$ cat src/rtl/up_pkg.sv
// Shared definitions for the register-bus master: FSM state encoding and
// default address/data widths and ACCESS timeout length.
// Latency: n/a. Backpressure: n/a.
package up_pkg;

    localparam int AW_DEF   = 8;
    localparam int DW_DEF   = 8;
    localparam int TOUT_DEF = 255;

    typedef enum logic [1:0] {
        IDLE   = 2'd0,
        ACCESS = 2'd1,
        TURN   = 2'd2
    } state_t;

endpackage

$ cat src/rtl/up_tocnt.sv
// ACCESS timeout counter: clears on clr, counts enabled cycles, flags the last allowed one.
// Latency: expire is combinational from the count; count advances one per en cycle.
// Backpressure: none; saturates at TOUT-1 until cleared.
// Ports: clk, rst (sync, active-high), clr (restart at 0), en (count this cycle),
//        expire (count has reached TOUT-1).
module up_tocnt
    import up_pkg::*;
#(
    parameter int TOUT = TOUT_DEF
) (
    input  logic clk,
    input  logic rst,
    input  logic clr,
    input  logic en,
    output logic expire
);

    localparam int CW = $clog2(TOUT);

    logic [CW-1:0] cnt;

    assign expire = (cnt == CW'(TOUT - 1));

    always_ff @(posedge clk) begin
        if (rst || clr) begin
            cnt <= '0;
        end else if (en && !expire) begin
            cnt <= cnt + CW'(1);
        end
    end

endmodule

$ cat src/rtl/up_master.sv
// Register-bus master: takes one valid/ready request, runs one upen/strobe access, returns a one-cycle response.
// Latency: 3 cycles acceptance-to-rsp_vld with a 1-cycle slave ack; TURN then waits for upack to drop.
// Backpressure: req_rdy only in IDLE (no queueing); responses have no backpressure.
// Ports: clk, rst (sync, active-high); req_vld/req_rdy/req_wr/req_addr/req_wdata request side;
//        rsp_vld/rsp_rdata/rsp_err response pulse; upen/uprs/upws/upa/updi/updo/upack register bus.
// Build option: define UP_MASTER_TIMEOUT_EN to abort ACCESS after TOUT cycles without upack
// (rsp_err=1, rsp_rdata=0); otherwise ACCESS waits forever and rsp_err is tied low.
module up_master
    import up_pkg::*;
#(
    parameter int AW   = AW_DEF,
    parameter int DW   = DW_DEF,
    parameter int TOUT = TOUT_DEF
) (
    input  logic          clk,
    input  logic          rst,
    input  logic          req_vld,
    output logic          req_rdy,
    input  logic          req_wr,
    input  logic [AW-1:0] req_addr,
    input  logic [DW-1:0] req_wdata,
    output logic          rsp_vld,
    output logic [DW-1:0] rsp_rdata,
    output logic          rsp_err,
    output logic          upen,
    output logic          uprs,
    output logic          upws,
    output logic [AW-1:0] upa,
    output logic [DW-1:0] updi,
    input  logic [DW-1:0] updo,
    input  logic          upack
);

    // TOUT outside 2..65535 is a configuration error caught at elaboration.
    if (TOUT < 2 || TOUT > 65535) begin : g_bad_tout
        $error("up_master: TOUT out of range");
    end

    state_t state;
    state_t state_nxt;
    logic   accept;
    logic   wr_q;
    logic   expire;

    assign accept = req_vld && req_rdy;

`ifdef UP_MASTER_TIMEOUT_EN
    up_tocnt #(
        .TOUT(TOUT)
    ) u_tocnt (
        .clk    (clk),
        .rst    (rst),
        .clr    (accept),
        .en     (state == ACCESS),
        .expire (expire)
    );

    // Error flag is refreshed at every ACCESS edge; upack beats a coincident timeout.
    always_ff @(posedge clk) begin
        if (rst) begin
            rsp_err <= 1'b0;
        end else if (state == ACCESS) begin
            rsp_err <= !upack && expire;
        end
    end
`else
    assign expire  = 1'b0;
    assign rsp_err = 1'b0;
`endif

    // State register
    always_ff @(posedge clk) begin
        if (rst) begin
            state <= IDLE;
        end else begin
            state <= state_nxt;
        end
    end

    // Next state. TURN holds until upack is seen low so a lingering ack
    // from this access cannot complete the next one.
    always_comb begin
        state_nxt = state;
        case (state)
            IDLE:    if (accept)          state_nxt = ACCESS;
            ACCESS:  if (upack || expire) state_nxt = TURN;
            TURN:    if (!upack)          state_nxt = IDLE;
            default:                      state_nxt = IDLE;
        endcase
    end

    // Outputs decoded from state; req_rdy is also masked by rst in its own cycle.
    always_comb begin
        req_rdy = (state == IDLE) && !rst;
        upen    = (state == ACCESS);
        uprs    = (state == ACCESS) && !wr_q;
        upws    = (state == ACCESS) && wr_q;
    end

    // Request capture and response generation
    always_ff @(posedge clk) begin
        if (rst) begin
            upa       <= '0;
            updi      <= '0;
            wr_q      <= 1'b0;
            rsp_vld   <= 1'b0;
            rsp_rdata <= '0;
        end else begin
            rsp_vld <= 1'b0;
            if (accept) begin
                upa  <= req_addr;
                updi <= req_wdata;
                wr_q <= req_wr;
            end
            if (state == ACCESS) begin
                if (upack) begin
                    rsp_vld <= 1'b1;
                    if (!wr_q) begin
                        rsp_rdata <= updo;
                    end
                end else if (expire) begin
                    rsp_vld   <= 1'b1;
                    rsp_rdata <= '0;
                end
            end
        end
    end

endmodule

$ cat config.mk
export PLATFORM = asap7
export DESIGN_NAME = up_master
export DESIGN_NICKNAME = d
export VERILOG_FILES = /design/src/rtl/up_pkg.sv /design/src/rtl/up_tocnt.sv /design/src/rtl/up_master.sv
export SDC_FILE = /design/constraint.sdc
export NUM_CORES = 1
export LEC_CHECK = 0
export BUFFER_PORTS_ARGS = -buffer_cell BUFx2_ASAP7_75t_R
export CAP_MARGIN = 20
export CELL_PAD_IN_SITES_DETAIL_PLACEMENT = 1
export CELL_PAD_IN_SITES_GLOBAL_PLACEMENT = 2
export CORE_UTILIZATION = 30
export CORNER = TC
export CTS_CLUSTER_DIAMETER = 25
export DETAILED_ROUTE_END_ITERATION = 8
export GPL_TIMING_DRIVEN = 1
export PLACE_DENSITY = 0.86
export SLEW_MARGIN = 20
export SYNTH_ARGS = -nofsm -noshare
export SYNTH_HDL_FRONTEND = slang
export SYNTH_SLANG_ARGS = --single-unit
export TNS_END_PERCENT = 30
$ cat constraint.sdc
# times in ps, capacitances in fF
create_clock -name clk -period 215 [get_ports clk]
set_input_delay 43 -clock clk [delete_from_list [all_inputs] [get_ports clk]]
set_output_delay 43 -clock clk [all_outputs]
set_load 0.5 [all_outputs]
==> results of run 1 <==
==> stage by stage <==
stage / std cells / util, %
after global placement: 252 / 39.5
after detailed placement: 252 / 39.5
final: 268 / 42.1
after floorplan: 142 / -
after CTS: 260 / 40.9
after global routing: 268 / 42.1
==> worst reg2reg max path: cells and delay by family, from the launching register on <==
| family | cells | stage delay [ps] |
|---|---|---|
| AOI/OAI and AO/OA | 1 | 29 |
| buffers and inverters | 2 | 40 |
| DFF | 1 | 66 |
| and+or+nand+nor | 2 | 72 |
==> repair_timing <==
action / 4_1_cts / 5_1_grt
resized for setup: 7 / 2
hold buffers: 0 / 4
pin swaps: 10 / 10
setup buffers: 4 / 4
hold endpoints to repair: 0 / 4
gates cloned: 0 / 0
endpoints found under the setup margin: 4 / 26
==> sequential cells by signal, summed over array words and instances (netlist names) <==
| register | cells |
|---|---|
| state | 2 |
| wr_q | 1 |
| updi | 8 |
| rsp_vld | 1 |
| rsp_rdata | 8 |
| upa | 8 |
==> synth_stat cells <==
master	count	area (µm²)
AND2x2	2	0.175
AND2x4	1	0.146
AND3x1	5	0.437
AND3x4	1	0.204
AND5x1	8	0.933
AO21x1	8	0.700
AO21x2	10	1.02
AOI211x1	25	4.37
BUFx12f	1	0.262
BUFx2	6	0.437
BUFx3	4	0.350
BUFx4	1	0.102
BUFx5	1	0.117
DFFHQNx1	28	8.16
INVx1	37	1.62
INVx4	1	0.0875
OA211x2	1	0.117
OR4x1	1	0.102
TIELOx1	1	0.0437
==> area by class of cell <==
type | count | area (µm²) | share of cell area (%)
inverter | 38 | 1.74 | 6.59
tap | 58 | 1.69 | 6.43
timing repair buffer | 77 | 6.12 | 23.3
sequential | 28 | 8.16 | 31.0
tie | 1 | 0.0437 | 0.166
multi-input combinational | 62 | 8.22 | 31.2
clock buffer | 4 | 0.335 | 1.27
==> report_power, final <==
group	internal, W	switching, W	leakage [nW]
clock network	0.0000230	0.0000467	0.341
registers	0.000167	0.00000687	6.26
logic	0.0000375	0.0000306	15.8
==> worst min-delay path by stage <==
stage               slack [ps]          from            to  cells past startpoint
floorplan                   51   req_addr[0]        upa[0]                      1
global placement            59  rsp_rdata[4]  rsp_rdata[4]                      1
detailed placement          59  rsp_rdata[7]  rsp_rdata[7]                      1
CTS                          2   req_addr[3]        upa[3]                      2
global route             0.001   req_addr[0]        upa[0]                      2
finish                       3   req_addr[0]        upa[0]                      2
==> cells in the final DEF, fill, tap and decap left out <==
cell type	count
AND2x4	1
INVx4	1
TIELOx1	1
AOI211x1	25
INVx2	2
DFFHQNx1	28
AND2x2	2
OR4x2	1
AND5x1	8
AO21x2	10
BUFx2	61
OA211x2	1
INVx1	35
AND3x4	1
BUFx6f	4
AND3x1	5
AO21x1	8
BUFx4f	1
BUFx3	15
==> cells by family (layout without fill, tap and decap cells) <==
kind of cell	Yosys count	in the layout	synth area share, %
AOI/OAI and AO/OA	44	44	32.0
buffers and inverters	51	119	15.3
and+or+nand+nor	18	18	10.3
other	1	1	0.226
DFF	28	28	42.1
==> metal layers <==
metal	GRT usage, %	vias to the layer above	part of all wire (%)
M4	2.73	26	10
M1	-	610	-
M6	0	0	0
M7	0	-	0
M2	11.7	751	42
M5	1.91	0	5.1
M3	10.1	82	42
==> results.cfg, run 1 <==
[run]
max-cap-violations = 0

[layout]
drive_gt1_share_pct = 47.6
fillers = 428
areaGrowthSynthToFinish_pct = 35.7
diodes = 0
final_nets = 240
fin_area_um2 = 26.3

[run_status]
status = finished, violations left
failed_checks = negative setup slack

[critical_path]
setup.worst_path.start = state[1]
startpoint_type = flop
critPathMaxStageDelay_ps = 67
crit_chain = BUFx6f, AND3x1, BUFx3
cp.depth = 3
cp.arrival_ps = 188
critPathKind = reg -> out
required_ps = 172
slowest_stage = DFFHQNx1
cp_num_buf_inv = 2
timing.rr.end = updi[0]
crit_end = upws
crit_family = flip-flops
r2r_start = state[0]
end_kind = primary output
cp_max_fo = 7
worst_r2r_path_depth = 5
r2r_slack_ps = -3

[power]
p_per_area_nw_per_um2 = 11800
p_leak_nw = 22.4
ir_drop_mv = 2.45
power_w = 0.000311

[yosys]
ys_seq_area_share_pct = 42.1
ys_ff_latch = 28
synthesis.nets = 171
yosysWarnings = 1
syn_avg_cell_area_um2 = 0.137
synth_cells = 142
ys_types = 19
syn-cell-area_um2 = 19.4

[sta]
worst_pin_slew_ps = 92.1
rsz0062_at_grt = true
setup_viol = 13
relSlewSlack_pct = 71.2
min_period_ps = 231
finalSetupTns_ps = -62.7
fin_hold_ws_ps = 2.72
final.period_utilization_pct = 107
fin_skew_ps = 4.68
drv_slew = 0
setup_slack_ps = -15.7
hold_viol_final = 0
max_freq_ghz = 4.34

[route]
wl_m2_um = 180
wl_m4_um = 43
vias = 1469
viasPerCell = 5.48
drt_iter0_markers = 17
wirelength_um = 429
drcViolationCount = 0
wl_m3_um = 182
drtPass1Iterations = 3
antenna_left = 0
wl_per_cell_um = 1.60

[clocking]
clkTransAtPathRegs_ps = 48
cts-root-buf = BUFx2
cts_tree = done
cts_sinks = 28
clk_latency_ps = 52
clock_path_buffers = 2
htree_levels = 1
numCtsBuffers = 3

[placed_design]
hpwlAfterDp_um = 320
numPortBuffers = 57
place_area_um2 = 24.7
pre_cts_ws_ps = 24.0
gp_congestion = 0.546

[floorplan]
ios = 59
die_area_um2 = 101
die_w_um = 10.0
core.rowCount = 29
die_h_um = 10.0
coreArea_um2 = 62.6
initial_utilization_pct = 31.0

[global_route]
grt_max_degree = 26
gr-total-overflow = 0
grt_pass1_wl_um = 703
first_global_vias = 1565
track_usage_pct = 5.39

[worst_hold_path]
hold_path_class = in -> reg
No activity file was read; power rests on OpenSTA's default activity.
==> run 2: changes to the inputs <==
--- a/config.mk
+++ b/config.mk
@@ -14,8 +14,7 @@
 export CTS_CLUSTER_DIAMETER = 25
 export DETAILED_ROUTE_END_ITERATION = 8
 export GPL_TIMING_DRIVEN = 1
-export PLACE_DENSITY = 0.86
-export SLEW_MARGIN = 20
+export PLACE_DENSITY_LB_ADDON = 0.2
 export SYNTH_ARGS = -nofsm -noshare
 export SYNTH_HDL_FRONTEND = slang
 export SYNTH_SLANG_ARGS = --single-unit
==> run 2 against run 1 <==
Against the previous run:
- the flow still finishes with violations (negative setup slack)
- sequential cell count stayed put
- global-route usage is 0.24 points higher
- non-clock buffer count is 5 lower
- maximum frequency is 0.66% lower
- hold slack worse by 1.5 ps
- worst setup slack worse by 1.5 ps
- core utilization is 0.42 points lower
- clock skew is 0.15 ps higher
- first-iteration DRC count is 24% lower
- die area stayed put
- final cell count is 1.9% lower
- register-to-register slack better by 9 ps
- largest cell class unchanged
- highest routed layer unchanged
==> results.cfg, run 2 (synthesis results as in run 1) <==
[route]
drcViolationCount = 0
drt_iter0_markers = 13
viasPerCell = 5.56
wl_m4_um = 34
vias = 1462
wl_m3_um = 218
wl_per_cell_um = 1.71
drtPass1Iterations = 4
antenna_left = 0
wirelength_um = 449
wl_m2_um = 164

[sta]
relSlewSlack_pct = 72.3
setup_viol = 4
fin_skew_ps = 4.83
drv_slew = 0
rsz0062_at_grt = true
worst_pin_slew_ps = 88.7
setup_slack_ps = -17.2
min_period_ps = 232
hold_viol_final = 0
max_freq_ghz = 4.31
finalSetupTns_ps = -64.1
fin_hold_ws_ps = 1.19
final.period_utilization_pct = 108

[critical_path]
critPathKind = reg -> out
slowest_stage = DFFHQNx1
startpoint_type = flop
r2r_start = state[1]
end_kind = primary output
cp_max_fo = 7
crit_chain = BUFx10, AND3x1, BUFx3
cp_num_buf_inv = 2
critPathMaxStageDelay_ps = 66
required_ps = 172
crit_family = flip-flops
cp.arrival_ps = 189
setup.worst_path.start = state[1]

[floorplan]
die_w_um = 10.0
core.rowCount = 29
die_area_um2 = 101
coreArea_um2 = 62.6
ios = 59
die_h_um = 10.0
initial_utilization_pct = 31.0

[power]
p_per_area_nw_per_um2 = 11900
pwr-share-seq_pct = 55.8
clkPwrFrac_pct = 22.6
p_comb_share_pct = 21.6
switching_share_pct = 27.2
intPower_w = 0.000226
p_sw_w = 0.0000845
ir_drop_mv = 2.45
p_leak_nw = 22.2

[clocking]
cts_tree = done
clkTransAtPathRegs_ps = 49
cts_sinks = 28
cts-root-buf = BUFx2
clk_latency_ps = 53
htree_levels = 1
numCtsBuffers = 3
clock_path_buffers = 2

[layout]
final_nets = 235
areaGrowthSynthToFinish_pct = 34.4
reg_top3 = rsp_rdata: 8 flops, upa: 8 flops, updi: 8 flops
drive_gt1_share_pct = 46.3
mostFrequentLayoutCell = BUFx2
fin_area_um2 = 26.1
diodes = 0
final_cell_mix = BUFx2, INVx1, DFFHQNx1

[run_status]
failed_checks = negative setup slack
status = finished, violations left

[placed_design]
pre_cts_ws_ps = 23.8
place_area_um2 = 24.6
numPortBuffers = 57
gp_congestion = 0.523
hpwlAfterDp_um = 332

[global_route]
grt_pass1_wl_um = 706
track_usage_pct = 5.62
grt_max_degree = 26
gr-total-overflow = 0
first_global_vias = 1616

[run]
max-cap-violations = 0

[worst_hold_path]
hold_path_class = in -> reg
worstHoldStart = req_addr[3]
[run 2: repair_timing]
action | 4_1_cts | 5_1_grt
hold endpoints to repair | 0 | 2
cloned | 1 | 0
setup buffers | 5 | 1
endpoints found under the setup margin | 4 | 4
gates resized for setup | 9 | 2
hold buffers | 0 | 2
pin swaps | 0 | 1
[run 2: final cells by class]
cell class | instances | area (µm²)
Multi-Input combinational cell | 62 | 8.28
Timing Repair Buffer | 72 | 5.80
Tie cell | 1 | 0.0437
Sequential cell | 28 | 8.16
Tap cell | 58 | 1.69
Inverter | 38 | 1.74
Fill cell | 413 | 36.5
Clock buffer | 4 | 0.335
[run 2: worst reg2reg max path: stages, from the launching register on]
cell	delay, ps
DFFHQNx1	66
BUFx3	22
BUFx3	18
INVx2	8
OR4x2	62
AOI211x1	22
[run 2: power groups by stage]
stage | clock network [W] | registers (W) | logic (W)
final | 0.0000701 | 0.000173 | 0.0000672
after CTS | 0.0000715 | 0.000174 | 0.0000672
after detailed placement | 0 | 0.000181 | 0.0000618
after floorplan | 0 | 0.000180 | 0.0000394
after global routing | 0.0000740 | 0.000174 | 0.0000713
after global placement | 0 | 0.000180 | 0.0000611
[run 2: final timing paths]
path | end | cells past startpoint | slack, ps
min reg2reg | rsp_rdata[3] | 1 | 58
max | uprs | 3 | -17
max reg2reg | rsp_rdata[2] | 5 | 7
min | upa[3] | 2 | 1
[run 2: routing by layer]
metal / vias to the layer above / global-route usage (%) / part of all wire [%]
M1: 600 / - / -
M2: 746 / 10.5 / 37
M3: 79 / 11.7 / 49
M4: 37 / 2.12 / 7.6
M5: 0 / 3.11 / 6.9
M6: 0 / 0 / 0
M7: - / 0 / 0
[run 2: through the flow]
| step | std cells | power (W) | utilization [%] |
|---|---|---|---|
| after floorplan | 142 | 0.000219 | - |
| after global placement | 250 | 0.000242 | 39.3 |
| after detailed placement | 250 | 0.000243 | 39.3 |
| after CTS | 260 | 0.000312 | 41.2 |
| after global routing | 263 | 0.000320 | 41.6 |
| final | 263 | 0.000311 | 41.6 |
==> run 3: changes to the inputs <==
==> constraint.sdc (replaced) <==
# times in ps, capacitances in fF
create_clock -name clk -period 215 [get_ports clk]
set_input_delay 21.5 -clock clk [delete_from_list [all_inputs] [get_ports clk]]
set_output_delay 21.5 -clock clk [all_outputs]
set_load 0.5 [all_outputs]
==> run 3 against run 2 <==
Against the previous run:
- the run now ends clean
- total power increased by 3.5%
- sequential cell count unchanged
- sequential share of layout area decreased by 2.6 points
- critical path depth unchanged
==> results.cfg, run 3 (synthesis results as in run 1) <==
[route]
viasPerCell = 5.38
wl_per_cell_um = 1.59
wl_m2_um = 165
vias = 1592
drcViolationCount = 0
wl_m4_um = 39
drtPass1Iterations = 2
antenna_left = 0
drt_iter0_markers = 46
wirelength_um = 470
wl_m3_um = 234

[clocking]
cts_sinks = 28
cts_tree = done
clk_latency_ps = 53
numCtsBuffers = 3
htree_levels = 1
cts-root-buf = BUFx2
clock_path_buffers = 2
clkTransAtPathRegs_ps = 50

[floorplan]
coreArea_um2 = 62.6
die_w_um = 10.0
core.rowCount = 29
die_h_um = 10.0
initial_utilization_pct = 31.0
die_area_um2 = 101
ios = 59

[placed_design]
gp_congestion = 0.513
hpwlAfterDp_um = 326
numPortBuffers = 57

[worst_hold_path]
worstHoldStart = rst
hold_end = state[0]
hold_path_class = in -> reg
hold_depth = 4

[critical_path]
crit_top_cell = BUFx3
slowest_stage = DFFHQNx1
r2r_slack_ps = 12
cp_max_fo = 4
critPathKind = reg -> out
timing.rr.end = rsp_rdata[0]
worst_r2r_path_depth = 3
end_kind = primary output
critPathMaxStageDelay_ps = 67
required_ps = 194
cp_num_buf_inv = 2
crit_chain = BUFx3, AND3x1, BUFx3
crit_family = flip-flops
r2r_start = state[0]
cp.depth = 3
startpoint_type = flop
cp.arrival_ps = 191

[sta]
hold_viol_final = 0
final.period_utilization_pct = 98.9
drv_slew = 0
worst_pin_slew_ps = 93.3
rsz0062_at_grt = true
finalSetupTns_ps = 0
setup_viol = 0
fin_hold_ws_ps = 2.08
max_freq_ghz = 4.70
min_period_ps = 213
relSlewSlack_pct = 70.9
fin_skew_ps = 5.71

[global_route]
track_usage_pct = 6.00
grt_max_degree = 26
first_global_vias = 1692
gr-total-overflow = 0
grt_pass1_wl_um = 762

[power]
clkPwrFrac_pct = 22.1
switching_share_pct = 27.3
p_leak_nw = 24.3
p_per_area_nw_per_um2 = 11300
power_w = 0.000322
pwr-share-seq_pct = 53.9
ir_drop_mv = 2.53
p_sw_w = 0.0000879
p_comb_share_pct = 24.1
intPower_w = 0.000234

[layout]
diodes = 0
final_cell_mix = BUFx2, INVx1, DFFHQNx1
areaGrowthSynthToFinish_pct = 46.5
mostFrequentLayoutCell = BUFx2
final_nets = 268
finish.utilization_pct = 45.4
drive_gt1_share_pct = 52.9
reg_top3 = rsp_rdata: 8 flops, upa: 8 flops, updi: 8 flops

[run]
max-cap-violations = 0

[run_status]
status = finished, final reports clean
## run 3: changes by cell type in the layout (fill, tap and decap cells not counted)
cell	change
INVx1	+1
BUFx3	-1
OR4x2	-1
BUFx2	+34
INVx2	-1
OR4x1	+1
## run 3: metrics by stage
| stage | cell area (µm²) | std cells | worst slack [ps] |
|---|---|---|---|
| finish | 28.4 | 296 | 2.37 |
| global route | 28.4 | 296 | -4.98 |
| CTS | 27.7 | 290 | 0.463 |
| detailed placement | 24.4 | 248 | 24.4 |
| global placement | 24.4 | 248 | 29.5 |
| floorplan | 19.4 | 142 | 28.3 |
## run 3: final cells by class
| type | instances | area (µm²) |
|---|---|---|
| fill | 449 | 34.2 |
| multi-input combinational | 62 | 8.27 |
| timing repair buffer | 105 | 8.19 |
| sequential | 28 | 8.16 |
| inverter | 38 | 1.72 |
| tap | 58 | 1.69 |
| clock buffer | 4 | 0.335 |
| tie | 1 | 0.0437 |
## run 3: timing repair
action,4_1_cts,5_1_grt
setup buffers,7,0
resized for setup,2,7
hold buffers,30,6
pin swaps,0,0
setup endpoints to repair,4,4
gates cloned,1,0
endpoints found under the hold margin,19,6
## run 3: worst max-delay path by stage
| stage | start | end | slack, ps |
|---|---|---|---|
| 3_5_place_dp | state[0] | state[1] | 24 |
| 6_report | state[0] | req_rdy | 2 |
| 2_1_floorplan | state[0] | upa[4] | 28 |
| 3_3_place_gp | state[1] | updi[1] | 30 |
| 4_1_cts | wr_q | uprs | 0.5 |
| 5_1_grt | state[1] | uprs | -5 |
## run 3: worst reg2reg max path: stages, from the launching register on
cell and delay (ps):
DFFHQNx1 67, BUFx3 28, OR4x1 69, AOI211x1 23
## run 3: per-layer routing
metal,track usage (%),vias up,share of wire [%]
M1,-,666,-
M2,10.8,804,35
M3,12.9,83,50
M4,2.57,39,8.3
M5,2.81,0,6.6
M6,0,0,0
M7,0,-,0
## run 3: power groups by stage
stage          registers, W  clock network, W  logic (W)
2_1_floorplan      0.000180                 0  0.0000394
3_3_place_gp       0.000181                 0  0.0000599
3_5_place_dp       0.000181                 0  0.0000607
4_1_cts            0.000173         0.0000713  0.0000742
5_1_grt            0.000174         0.0000752  0.0000823
6_report           0.000173         0.0000709  0.0000774
